===== src/rtl/life_display_ctrl.sv =====
// Lives counter, blink FSM and two-stage sprite pixel pipeline for a life indicator.
// Latency: DrawX/DrawY -> read_address 1 cycle, -> pixel_on/pixel_idx 2 cycles.
// Backpressure: none; the pipeline advances every cycle and never stalls.
module life_display_ctrl #(
  parameter int SPR_X0        = 520,
  parameter int SPR_Y0        = 10,
  parameter int SPR_W         = 100,
  parameter int SPR_H         = 30,
  parameter int BLINK_FRAMES  = 8,
  parameter int BLINK_TOGGLES = 6
) (
  input  logic        Clk,
  input  logic        Reset,
  input  logic        vsync_pulse,
  input  logic [9:0]  DrawX,
  input  logic [9:0]  DrawY,
  input  logic        life_dec,
  input  logic        life_restore,
  input  logic [3:0]  rom_data,
  output logic [18:0] read_address,
  output logic [2:0]  life,
  output logic        pixel_on,
  output logic [3:0]  pixel_idx,
  output logic        game_over
);

  localparam int FCW = $clog2(BLINK_FRAMES + 1);
  localparam int TCW = $clog2(BLINK_TOGGLES + 1);

  // Window bounds widened by one bit so X0+W cannot overflow the compare.
  localparam logic [10:0] X_LO = 11'(SPR_X0);
  localparam logic [10:0] X_HI = 11'(SPR_X0 + SPR_W);
  localparam logic [10:0] Y_LO = 11'(SPR_Y0);
  localparam logic [10:0] Y_HI = 11'(SPR_Y0 + SPR_H);
  localparam logic [9:0]  X0_10 = 10'(SPR_X0);
  localparam logic [9:0]  Y0_10 = 10'(SPR_Y0);

  typedef enum logic [1:0] {IDLE, BLINK, DEAD} state_t;

  state_t           state, state_n;
  logic [1:0]       lives, lives_n;
  logic [FCW-1:0]   frame_cnt, frame_n;
  logic [TCW-1:0]   toggle_cnt, toggle_n, toggle_inc;
  logic             visible, visible_n;
  logic             accept_dec;

  logic [10:0]      x_ext, y_ext;
  logic [9:0]       dx, dy;
  logic             in_win_c, in_win_d;
  logic [18:0]      addr_c;
  logic             draw_c;

  // Restore wins over a simultaneous decrement; decrement at zero lives is dropped.
  assign accept_dec = life_dec && (lives != 2'd0) && !life_restore;
  assign toggle_inc = toggle_cnt + 1'b1;

  // Next-state logic for lives, blink counters and visibility.
  always_comb begin
    state_n   = state;
    lives_n   = lives;
    frame_n   = frame_cnt;
    toggle_n  = toggle_cnt;
    visible_n = visible;
    if (life_restore) begin
      state_n   = IDLE;
      lives_n   = 2'd3;
      frame_n   = '0;
      toggle_n  = '0;
      visible_n = 1'b1;
    end else if (accept_dec) begin
      // A hit during an ongoing blink restarts the sequence from the top.
      state_n   = BLINK;
      lives_n   = lives - 2'd1;
      frame_n   = '0;
      toggle_n  = '0;
      visible_n = 1'b0;
    end else begin
      case (state)
        BLINK: begin
          if (vsync_pulse) begin
            if (frame_cnt == FCW'(BLINK_FRAMES - 1)) begin
              frame_n   = '0;
              toggle_n  = toggle_inc;
              visible_n = ~visible;
              if (toggle_inc == TCW'(BLINK_TOGGLES)) begin
                // Sequence done: reappear if lives remain, otherwise stay dark.
                toggle_n  = '0;
                state_n   = (lives != 2'd0) ? IDLE : DEAD;
                visible_n = (lives != 2'd0);
              end
            end else begin
              frame_n = frame_cnt + 1'b1;
            end
          end
        end
        DEAD:    visible_n = 1'b0;
        default: ;
      endcase
    end
  end

  // State register for the FSM and its counters.
  always_ff @(posedge Clk) begin
    if (Reset) begin
      state      <= IDLE;
      lives      <= 2'd3;
      frame_cnt  <= '0;
      toggle_cnt <= '0;
      visible    <= 1'b1;
    end else begin
      state      <= state_n;
      lives      <= lives_n;
      frame_cnt  <= frame_n;
      toggle_cnt <= toggle_n;
      visible    <= visible_n;
    end
  end

  assign game_over = (state == DEAD);

  // Sprite select only changes at frame start so a frame never tears.
  always_ff @(posedge Clk) begin
    if (Reset) begin
      life <= 3'd3;
    end else if (vsync_pulse) begin
      life <= {1'b0, lives};
    end
  end

  assign x_ext    = {1'b0, DrawX};
  assign y_ext    = {1'b0, DrawY};
  assign in_win_c = (x_ext >= X_LO) && (x_ext < X_HI) && (y_ext >= Y_LO) && (y_ext < Y_HI);
  assign dx       = DrawX - X0_10;
  assign dy       = DrawY - Y0_10;
  assign addr_c   = 19'(dy) * 19'(SPR_W) + 19'(dx);

  // Stage 1: window hit and ROM address.
  always_ff @(posedge Clk) begin
    if (Reset) begin
      in_win_d     <= 1'b0;
      read_address <= '0;
    end else begin
      in_win_d     <= in_win_c;
      read_address <= in_win_c ? addr_c : 19'd0;
    end
  end

  // Palette index 0 is transparent.
  assign draw_c = in_win_d && visible && (life != 3'd0) && (rom_data != 4'd0);

  // Stage 2: final pixel decision on the ROM data returned for stage 1.
  always_ff @(posedge Clk) begin
    if (Reset) begin
      pixel_on  <= 1'b0;
      pixel_idx <= 4'd0;
    end else begin
      pixel_on  <= draw_c;
      pixel_idx <= draw_c ? rom_data : 4'd0;
    end
  end

endmodule


===== config.mk =====
export PLATFORM = ihp-sg13g2
export DESIGN_NAME = life_display_ctrl
export DESIGN_NICKNAME = d
export VERILOG_FILES = /design/src/rtl/life_display_ctrl.sv
export SDC_FILE = /design/constraint.sdc
export NUM_CORES = 1
export LEC_CHECK = 0
export ABC_AREA = 1
export ABC_CLOCK_PERIOD_IN_PS = 2600
export BUFFER_PORTS_ARGS = -buffer_cell sg13g2_buf_2
export CAP_MARGIN = 30
export CORE_MARGIN = 25
export CORE_UTILIZATION = 60
export CTS_CLUSTER_DIAMETER = 60
export DETAILED_ROUTE_END_ITERATION = 10
export GPL_TIMING_DRIVEN = 0
export PLACE_DENSITY = 0.89
export SLEW_MARGIN = 20
export SYNTH_ARGS = -nofsm -noshare
export SYNTH_HDL_FRONTEND = slang
export SYNTH_SLANG_ARGS = --single-unit

===== constraint.sdc =====
create_clock -name Clk -period 2.6 [get_ports Clk]
set_input_delay 0.13 -clock Clk [delete_from_list [all_inputs] [get_ports Clk]]
set_output_delay 0.13 -clock Clk [all_outputs]
set_load 0.05 [all_outputs]

==> summary.txt, run 1 <==
Clocking
  • Clock sink count: 37
  • Setup Fix Bufs, Post-CTS: 0
  • Cts bufs inserted: 9
  • Clock transition at path regs: 0.04 ns
  • Clock Tree Root: buf_4
  • Post-cts hold buffer count: 0
  • Skew-Pair Late Insertion Delay: 0.22 ns
  • Resize count post-CTS: 0
  • Clk buf depth: 2
  • CTS tree: done
  • H-tree levels: 3

Setup path
  • Most used cell, CP: nand2_2
  • CP cell instances: buf_2, nor2_2, nor2b_2, nor2_2, nand3_1, nand2_2, inv_2, nand2b_2, nand3b_1, nand2_1, xor2_1, nor2_1, o21ai_1, nand2_2, nand2_2, nand2_2, a21oi_2
  • CP Max Fanout: 4
  • Crit path kind: primary input to flip-flop
  • Setup crit start kind: primary input
  • Worst path max stage delay: 0.19 ns
  • R2r setup slk: 1.51 ns
  • Crit path DAT: 1.63 ns
  • CP required: 2.69 ns
  • Slowest library cell on the worst path: nand3_1
  • Worst setup EP type: flip-flop

Yosys
  • Mapped cell area: 4400 µm²
  • Post-synthesis sequential area ratio: 0.412
  • Post-synthesis mux area share: 0
  • Main combinational cell family by area after synthesis: simple AND/OR/NAND/NOR gates
  • Compound-gate portion of the synthesized area: 0.0821
  • Post-Synthesis Cells: 329
  • Syn_area_per_cell: 13.4 µm²
  • Post-synthesis xor/xnor area fraction: 0.0924
  • Synth warn: 1
  • Netlist cell types: 28
  • Post-synthesis simple-gate area fraction: 0.339
  • Post-synthesis register bit count: 37

STA
  • Fin crit share: 0.591
  • Fin crit period: 1.54 ns
  • Endpoints failing setup: 0
  • Hold_ws: 0.0650 ns
  • Fmax: 650 MHz
  • Actual slew at the worst max-slew pin: 0.291 ns
  • Clk_skew: 0.00189 ns
  • Slew HR: 0.884
  • RSZ-0062 raised after global routing: false
  • Total Neg Setup Slack: 0 ns
  • Fin. max-slew vios: 0
  • Final hold vios: 0
  • Max-fanout violation count: 0

Place
  • DP Cell Count: 424
  • I/O Buffers: 52
  • Placer Congestion: 0.578
  • DP Wirelength: 6580 µm

Route
  • 1st-pass router iterations: 4
  • Vias per cell: 4.82
  • Via count: 2103
  • DRT iter0 DRCs: 115
  • Final WL: 7630 µm
  • WL per Instance: 17.5 µm
  • DRC viols: 0
  • Antenna Nets Post-Route: 0

Floorplan
  • # Taps: 0
  • Io pins: 57
  • Placement Rows: 22
  • Height of the die: 136 µm
  • Core area: 7070 µm²
  • Initial core utilization: 0.622
  • Die Area: 18400 µm²
  • Die width: 136 µm

Final layout
  • P&R area growth vs syn: 21.2%
  • ANT cells: 0
  • Finished Layout Cells: 436
  • Nets@finish: 464
  • Proportion of layout cells with a drive suffix above 1: 0.216

Global routing
  • Pin count of the biggest net entering global routing: 9
  • GRT Total Usage: 0.0588
  • Global-route wire length before repair: 12100 µm
  • Initial antenna violation count: 0
  • Number of global-route vias before repair: 2127
  • Remaining Overflow, GRT: 0

Run status
  • Outcome: finished, final reports clean

Power and ir drop
  • Max VDD drop: 1.84 mV
  • Design Power: 1290 µW
  • LEAKAGE: 0.134 µW
  • Power Dens Cells: 242 nW/µm²

Hold path
  • HP Class: primary input to flip-flop

Flow run
  • Max Cap Violations: 0
[cells in the mapped netlist]
cell type	instances	share of area
a21oi_1	17	0.035
a21oi_2	3	0.0099
and2_1	3	0.0062
buf_1	3	0.0050
buf_8	1	0.0054
dfrbpq_1	37	0.41
inv_1	45	0.056
inv_2	3	0.0050
nand2_1	47	0.078
nand2_2	18	0.045
nand2b_1	11	0.023
nand2b_2	2	0.0066
nand3_1	18	0.037
nand3b_1	1	0.0029
nand4_1	3	0.0074
nor2_1	38	0.063
nor2_2	3	0.0074
nor2b_1	10	0.021
nor2b_2	1	0.0029
nor3_1	12	0.025
nor3_2	2	0.0074
nor4_1	2	0.0050
o21ai_1	18	0.037
or3_1	1	0.0029
tiehi	1	0.0017
tielo	1	0.0017
xnor2_1	21	0.069
xor2_1	7	0.023
[metrics by stage]
step	cell area [µm²]	setup slack (ns)	utilization
global placement	5180	0.952	0.733
finish	5330	1.06	0.754
CTS	5330	1.09	0.754
global route	5330	0.898	0.754
detailed placement	5180	0.859	0.733
floorplan	4710	1.10	-
[logic make-up after synthesis]
group | count (synthesis)
buffers and inverters | 52
AO/OA/AOI/OAI | 38
flip-flops | 37
AND/OR/NAND/NOR | 172
XOR/XNOR | 28
other | 2
[sequential cells by signal, summed over array words and instances, names as in the netlist]
register	flops
visible	1
pixel_idx	4
read_address	17
frame_cnt	4
state	2
pixel_on	1
life	2
lives	2
toggle_cnt	3
in_win_d	1
[worst paths after layout]
| check | start | endpoint | cells past startpoint |
|---|---|---|---|
| max reg2reg | state[1] | toggle_cnt[1] | 8 |
| min | DrawX[0] | read_address[0] | 2 |
| min reg2reg | frame_cnt[3] | frame_cnt[3] | 2 |
| max | DrawY[2] | read_address[11] | 17 |
[power by group]
part / internal, µW / total, µW / switching (µW)
clock network: 130 / 251 / 121
registers: 765 / 767 / 2.07
logic: 103 / 269 / 166
total: 998 / 1290 / 289
[layer usage]
layer / up-vias / routed length, µm / part of all wire / GRT usage
Metal2: 855 / 4310 / 0.56 / 0.150
Metal5: - / 0 / 0 / 0
Metal4: 0 / 73 / 0.0096 / 0
Metal1: 1227 / - / - / -
Metal3: 21 / 3250 / 0.43 / 0.0913
[placed cells by master (no fill, tap or decap), types with 9 or more instances in the layout]
master / count
a21oi_1: 17
buf_2: 52
buf_4: 9
dfrbpq_1: 37
inv_1: 48
nand2_1: 47
nand2_2: 18
nand2b_1: 11
nand3_1: 18
nor2_1: 38
nor2b_1: 10
nor3_1: 12
o21ai_1: 18
tiehi: 37
xnor2_1: 21
[worst max-delay path, delay by kind of cell]
family,cells,cell delay (ns)
compound gates,2,0.20
xor+xnor,1,0.14
buf+inv,2,0.12
simple gates,12,1.03
[area by class of cell]
cell class / instances / area, µm²
multi-input combinational: 238 / 2260
sequential: 37 / 1810
fill: 344 / 1740
timing repair buffer: 52 / 472
tie: 45 / 327
inverter: 48 / 267
clock buffer: 9 / 131
buffer: 4 / 45.4
clock inverter: 3 / 16.3
Note: power is estimated with default switching activity, not from simulation.
==> inputs of run 2 (changes only) <==
--- a/config.mk
+++ b/config.mk
@@ -6,15 +6,16 @@
 export NUM_CORES = 1
 export LEC_CHECK = 0
 export ABC_AREA = 1
-export ABC_CLOCK_PERIOD_IN_PS = 2600
+export ABC_CLOCK_PERIOD_IN_PS = 1300
 export BUFFER_PORTS_ARGS = -buffer_cell sg13g2_buf_2
 export CAP_MARGIN = 30
+export CORE_ASPECT_RATIO = 0.5
 export CORE_MARGIN = 25
-export CORE_UTILIZATION = 60
+export CORE_UTILIZATION = 50
 export CTS_CLUSTER_DIAMETER = 60
 export DETAILED_ROUTE_END_ITERATION = 10
 export GPL_TIMING_DRIVEN = 0
-export PLACE_DENSITY = 0.89
+export PLACE_DENSITY = 0.8
 export SLEW_MARGIN = 20
 export SYNTH_ARGS = -nofsm -noshare
 export SYNTH_HDL_FRONTEND = slang
==> constraint.sdc (replaced) <==
create_clock -name Clk -period 1.3 [get_ports Clk]
set_input_delay 0.065 -clock Clk [delete_from_list [all_inputs] [get_ports Clk]]
set_output_delay 0.065 -clock Clk [all_outputs]
set_load 0.05 [all_outputs]
==> run 2 against run 1 <==
  * The run now ends with setup timing unresolved
  * Non-clock buffer count rose by 28
  * Clock power rose by 100%
  * Via count rose by 9.0%
  * First-iteration DRC count rose by 59%
  * Die area rose by 16%
  * Worst hold slack got worse by 0.057 ns
  * Setup slack got worse by 1.2 ns
  * Critical path depth rose by 1
  * Sequential share of layout area fell by 2.1 points
  * Sequential power rose by 99%
  * Total power rose by 100%
  * Register-to-register slack got worse by 1.3 ns
==> summary.txt, run 2 (synthesized netlist as in run 1, its figures left out) <==
Global routing
  • Pin count of the biggest net entering global routing: 9 (unchanged)
  • GRT Total Usage: 0.0535 (-0.00527)
  • Initial antenna violation count: 0 (unchanged)
  • Global-route wire length before repair: 13300 µm (+10%)
  • Number of global-route vias before repair: 2277 (+7.1%)
  • Remaining Overflow, GRT: 0 (unchanged)

Route
  • DRC viols: 0 (unchanged)
  • Final WL: 8350 µm (+9.5%)
  • Vias per cell: 4.94 (+2.4%)
  • Antenna Nets Post-Route: 0 (unchanged)
  • WL per Instance: 18.0 µm (+2.9%)
  • DRT iter0 DRCs: 183 (+59%)
  • 1st-pass router iterations: 4 (unchanged)
  • Via count: 2292 (+9.0%)

Floorplan
  • # Taps: 0 (unchanged)
  • Core area: 8480 µm² (+20%)
  • Die Area: 21200 µm² (+16%)
  • Height of the die: 116 µm (-14%)
  • Initial core utilization: 0.518 (-0.104)
  • Io pins: 57 (unchanged)
  • Die width: 183 µm (+35%)
  • Placement Rows: 17 (-23%)

Clocking
  • Cts bufs inserted: 9 (unchanged)
  • Clock Tree Root: buf_4
  • CTS tree: done
  • Clock sink count: 37 (unchanged)
  • Skew-Pair Late Insertion Delay: 0.22 ns (about the same)
  • H-tree levels: 3 (unchanged)
  • Clock transition at path regs: 0.04 ns (about the same)
  • Clk buf depth: 2 (unchanged)

Setup path
  • CP top delay family: simple AND/OR/NAND/NOR gates
  • R2r setup slk: 0.18 ns (-1.33 ns)
  • End of the worst register-to-register path: toggle_cnt[2]
  • R2R Path Start: state[1]
  • Slowest library cell on the worst path: xor2_1
  • Crit path buffers/inverters: 5 (+3)
  • Crit. path cell count: 18 (+1)
  • Critical Path Sink: read_address[11]
  • Crit path kind: primary input to flip-flop
  • Worst setup EP type: flip-flop
  • Setup crit start kind: primary input
  • Crit path DAT: 1.51 ns (-0.12 ns)
  • Reg2Reg Depth: 8 (unchanged)
  • Critical path origin: DrawY[1]
  • CP required: 1.40 ns (-1.29 ns)
  • CP cell instances: buf_16, nor2_2, nor2b_2, nor2_2, buf_1, nand2_2, nand2_1, nand2_2, buf_1, buf_1, xnor2_1, xnor2_1, xnor2_1, xor2_1, inv_1, nand2_1, nand2_1, a21oi_2
  • Worst path max stage delay: 0.14 ns (-0.05 ns)
  • CP Max Fanout: 5 (+1)

Final layout
  • Top flop regs: read_address (17), frame_cnt (4), pixel_idx (4)
  • Max reg flops: 17 (unchanged)
  • Nets@finish: 492 (+6.0%)
  • # fillers: 455 (+32%)
  • ANT cells: 0 (unchanged)
  • Finished Layout Cells: 464 (+6.4%)
  • P&R area growth vs syn: 29.0%
  • Proportion of layout cells with a drive suffix above 1: 0.226 (+0.0107)
  • Largest register by flop count: read_address
  • Final Cell Area: 5670 µm² (+6.4%)
  • Final core occ: 0.668 (-0.0855)
  • Commonest non-fill, non-tap cell in the layout: buf_2
  • Commonest cells after routing, fill and taps aside: buf_2, inv_1, nand2_1

Flow run
  • Max Cap Violations: 0 (unchanged)

STA
  • Fin crit share: 1.08
  • Endpoints failing setup: 4 (+4)
  • Hold_ws: 0.00756 ns (-0.0574 ns)
  • Final hold vios: 0 (unchanged)
  • Fmax: 709 MHz
  • Worst Slack Setup Final: -0.110 ns (-1.17 ns)
  • Slew HR: 0.911 (+0.0270)
  • RSZ-0062 raised after global routing: true
  • Max-fanout violation count: 0 (unchanged)
  • Clk_skew: 0.00255 ns (+0.000666 ns)
  • Fin crit period: 1.41 ns
  • Fin. max-slew vios: 0 (unchanged)
  • Actual slew at the worst max-slew pin: 0.223 ns (-0.0678 ns)

Place
  • DP Wirelength: 6760 µm (+2.8%)
  • Pre-CTS setup slack: -0.331 ns (-1.19 ns)
  • Post-DP Area: 5180 µm² (unchanged)
  • I/O Buffers: 52 (unchanged)
  • Placer Congestion: 0.518 (-10%)
  • DP Cell Count: 424 (unchanged)

Power and ir drop
  • Max VDD drop: 5.08 mV (+180%)
  • Power Dens Cells: 464 nW/µm² (+92%)
  • LEAKAGE: 0.202 µW (+51%)

Run status
  • Failing checks: setup timing
  • Outcome: finished with violations

Hold path
  • HP Class: primary input to flip-flop
[run 2: layout make-up]
cell class | instances | area (µm²) | share of cell area
clock inverter | 3 | 16.3 | 0.00288
buffer | 4 | 67.1 | 0.0118
clock buffer | 9 | 131 | 0.0230
timing repair buffer | 80 | 755 | 0.133
sequential | 37 | 1810 | 0.320
inverter | 48 | 269 | 0.0474
tie | 45 | 327 | 0.0576
multi-input combinational | 238 | 2290 | 0.404
[run 2: through the flow]
step                      TNS [ns]  power [µW]
final                       -0.268        2630
after global routing        -0.816        2760
after CTS                   -0.102        2620
after detailed placement     -2.08        2080
after global placement       -1.26        2060
after floorplan             -0.324        1970
[run 2: report_power, final]
group          switching [µW]  internal [µW]  total (µW)
logic                     344            248         592
registers                4.31           1530        1530
clock network             243            260         503
total                     591           2040        2630
[run 2: worst register-to-register path: cells and delay by family (launching register included)]
family / cells / stage delay, ns
compound gates: 1 / 0.08
flops: 1 / 0.17
simple gates: 5 / 0.63
buf+inv: 2 / 0.12
[run 2: per-layer routing]
metal   part of all wire  track usage  vias up  wire length [µm]
Metal1                 -            -     1282                 -
Metal2              0.60        0.149      964              5050
Metal3              0.37       0.0739       44              3080
Metal4             0.026            0        2               221
Metal5           0.00048            0        -                 4
[run 2: timing repair]
action | 4_1_cts | 5_1_grt
setup buffers | 12 | 14
gates resized for setup | 6 | 8
setup endpoints to repair | 2 | 10
hold buffers | 3 | 1
endpoints found under the hold margin | 3 | 1
pin swaps | 11 | 17
[run 2: how the worst min path moves through the flow]
stage,from,to,depth (start not counted)
after floorplan,vsync_pulse,life[0],1
after global placement,DrawX[1],read_address[1],2
after detailed placement,DrawX[0],read_address[0],2
after global routing,rom_data[2],pixel_idx[2],3
final,rom_data[1],pixel_idx[1],3
after CTS,rom_data[1],pixel_idx[1],3
==> inputs of run 3 (changes only) <==
==> constraint.sdc (replaced) <==
create_clock -name Clk -period 1.3 [get_ports Clk]
set_input_delay 0.26 -clock Clk [delete_from_list [all_inputs] [get_ports Clk]]
set_output_delay 0.26 -clock Clk [all_outputs]
set_load 0.05 [all_outputs]
==> run 3 against run 2 <==
  * The flow still finishes with violations (setup timing)
  * Non-clock buffer count down 2
  * Final area down 0.96%
  * Flip-flop and latch count is the same
  * Sequential power about the same
  * Worst hold slack better by 0.19 ns
  * Clock-buffer cell count did not move
  * Die area is the same
  * Core utilization decreased by 0.64 points
  * First-iteration DRC count is 2.2% lower
  * Total power grew 0.24%
  * Critical path type unchanged
  * Largest cell class unchanged
  * Highest routed layer is now Metal4
==> summary.txt, run 3 (synthesized netlist as in run 1, its figures left out) <==
Final layout
  • Proportion of layout cells with a drive suffix above 1: 0.229 (+0.00314)
  • Nets@finish: 490 (-0.41%)
  • Max reg flops: 17 (unchanged)
  • ANT cells: 0 (unchanged)
  • Commonest cells after routing, fill and taps aside: buf_2, inv_1, nand2_1
  • P&R area growth vs syn: 27.7%
  • Largest register by flop count: read_address
  • Top flop regs: read_address (17), frame_cnt (4), pixel_idx (4)
  • Commonest non-fill, non-tap cell in the layout: buf_2
  • # fillers: 470 (+3.3%)

STA
  • Slew HR: 0.914 (+0.00299)
  • Fin crit period: 1.70 ns (+0.290 ns)
  • Fin crit share: 1.31 (+0.223)
  • Max-fanout violation count: 0 (unchanged)
  • RSZ-0062 raised after global routing: true
  • Endpoints failing setup: 5 (+1)
  • Fmax: 588 MHz (-17%)
  • Fin. max-slew vios: 0 (unchanged)
  • Worst Slack Setup Final: -0.401 ns (-0.290 ns)
  • Clk_skew: 0.00371 ns (+0.00116 ns)
  • Total Neg Setup Slack: -1.56 ns (-1.29 ns)
  • Actual slew at the worst max-slew pin: 0.215 ns (-0.00750 ns)
  • Final hold vios: 0 (unchanged)

Hold path
  • Hold depth: 2 (-1)
  • HP Start: DrawX[1]
  • Hold endpoint: read_address[1]
  • HP Class: primary input to flip-flop

Floorplan
  • Placement Rows: 17 (unchanged)
  • Core area: 8480 µm² (unchanged)
  • # Taps: 0 (unchanged)
  • Height of the die: 116 µm (unchanged)
  • Initial core utilization: 0.518 (unchanged)
  • Die Area: 21200 µm² (unchanged)
  • Die width: 183 µm (unchanged)
  • Io pins: 57 (unchanged)

Clocking
  • Clock sink count: 37 (unchanged)
  • Cts bufs inserted: 9 (unchanged)
  • Clock transition at path regs: 0.04 ns (about the same)
  • Skew-Pair Late Insertion Delay: 0.22 ns (about the same)
  • CTS tree: done
  • H-tree levels: 3 (unchanged)
  • Clk buf depth: 2 (unchanged)
  • Clock Tree Root: buf_4

Route
  • Final WL: 8450 µm (+1.2%)
  • Antenna Nets Post-Route: 0 (unchanged)
  • DRC viols: 0 (unchanged)
  • DRT iter0 DRCs: 179 (-2.2%)
  • Vias per cell: 4.96 (+0.43%)
  • Via count: 2292 (unchanged)
  • WL per Instance: 18.3 µm (+1.6%)
  • 1st-pass router iterations: 4 (unchanged)

Flow run
  • Max Cap Violations: 0 (unchanged)

Setup path
  • Setup crit start kind: primary input
  • CP top delay family: simple AND/OR/NAND/NOR gates
  • End of the worst register-to-register path: toggle_cnt[1]
  • Crit path DAT: 1.80 ns (+0.29 ns)
  • R2R Path Start: state[1]
  • Slowest library cell on the worst path: nand3_1
  • R2r setup slk: 0.20 ns (+0.02 ns)
  • Worst setup EP type: flip-flop
  • CP required: 1.40 ns (about the same)
  • Crit path buffers/inverters: 5 (unchanged)
  • Most used cell, CP: nand2_2
  • CP cell instances: buf_16, buf_1, nand2b_2, xnor2_1, inv_2, nand3_1, buf_1, buf_1, nand2_2, nand2_1, xor2_1, nor2_2, o21ai_1, nand2_2, nand2_2, nand2_2, a21oi_2
  • Worst path max stage delay: 0.18 ns (+0.04 ns)
  • Critical path origin: DrawY[1]
  • CP Max Fanout: 5 (unchanged)
  • Crit path kind: primary input to flip-flop
  • Reg2Reg Depth: 8 (unchanged)

Global routing
  • Number of global-route vias before repair: 2259 (-0.79%)
  • GRT Total Usage: 0.0534 (-0.0000916)
  • Initial antenna violation count: 0 (unchanged)
  • Remaining Overflow, GRT: 0 (unchanged)
  • Pin count of the biggest net entering global routing: 9 (unchanged)
  • Global-route wire length before repair: 13300 µm (-0.22%)

Place
  • Pre-CTS setup slack: -0.561 ns (-0.230 ns)
  • I/O Buffers: 52 (unchanged)
  • Placer Congestion: 0.539 (+4.1%)
  • DP Wirelength: 6800 µm (+0.61%)

Run status
  • Failing checks: setup timing
  • Outcome: finished with violations

Power and ir drop
  • Design Power: 2640 µW (+0.24%)
  • LEAKAGE: 0.203 µW (+0.48%)
  • Max VDD drop: 6.87 mV (+35%)
  • Power Dens Cells: 469 nW/µm² (+1.2%)
## run 3: layout make-up
class | count | area, µm² | share of cell area
multi-input cells | 238 | 2290 | 0.407
clock inverters | 3 | 16.3 | 0.00291
repair buffers | 78 | 706 | 0.126
plain buffers | 4 | 67.1 | 0.0120
inverters | 48 | 270 | 0.0481
clock buffers | 9 | 131 | 0.0233
flip-flops and latches | 37 | 1810 | 0.323
tie cells | 45 | 327 | 0.0582
## run 3: layer usage
layer	vias to the layer above	wire length (µm)	track usage
Metal1	1277	-	-
Metal2	970	5110	0.147
Metal3	45	3100	0.0736
Metal4	0	236	0.00146
Metal5	-	0	0
## run 3: how the worst max path moves through the flow
| stage | to | slack, ns | cells past startpoint |
|---|---|---|---|
| 3_3_place_gp | read_address[11] | -0.47 | 17 |
| 4_1_cts | read_address[11] | -0.30 | 17 |
| 3_5_place_dp | read_address[11] | -0.56 | 17 |
| 6_report | read_address[11] | -0.40 | 17 |
| 2_1_floorplan | read_address[10] | -0.32 | 18 |
| 5_1_grt | read_address[11] | -0.51 | 18 |
## run 3: where the power goes
group	switching, µW	total, µW	internal [µW]
Clock	243	503	260
Combinational	356	599	243
Sequential	4.07	1530	1530
## run 3: worst register-to-register path, stage by stage (launching register included)
cell      delay, ns
dfrbpq_1       0.17
inv_1          0.06
nand2_1        0.10
nor2b_1        0.13
nor2b_1        0.19
nand2_1        0.10
inv_1          0.07
nor2_1         0.04
nor3_1         0.11
## run 3: repair_timing
item | 4_1_cts | 5_1_grt
hold buffers | 0 | 0
setup buffers | 8 | 18
endpoints found under the hold margin | 0 | 0
pin swaps | 8 | 22
setup endpoints to repair | 10 | 6
resized for setup | 5 | 7
cloned | 0 | 0
## run 3: per-stage QoR
| step | hold slack (ns) | utilization | cell area, µm² | std cells |
|---|---|---|---|---|
| after floorplan | 0.258 | - | 4740 | 372 |
| after global placement | 0.272 | 0.614 | 5210 | 424 |
| after detailed placement | 0.284 | 0.614 | 5210 | 424 |
| after CTS | 0.181 | 0.644 | 5460 | 444 |
| after global routing | 0.167 | 0.662 | 5620 | 462 |
| final | 0.194 | 0.662 | 5620 | 462 |
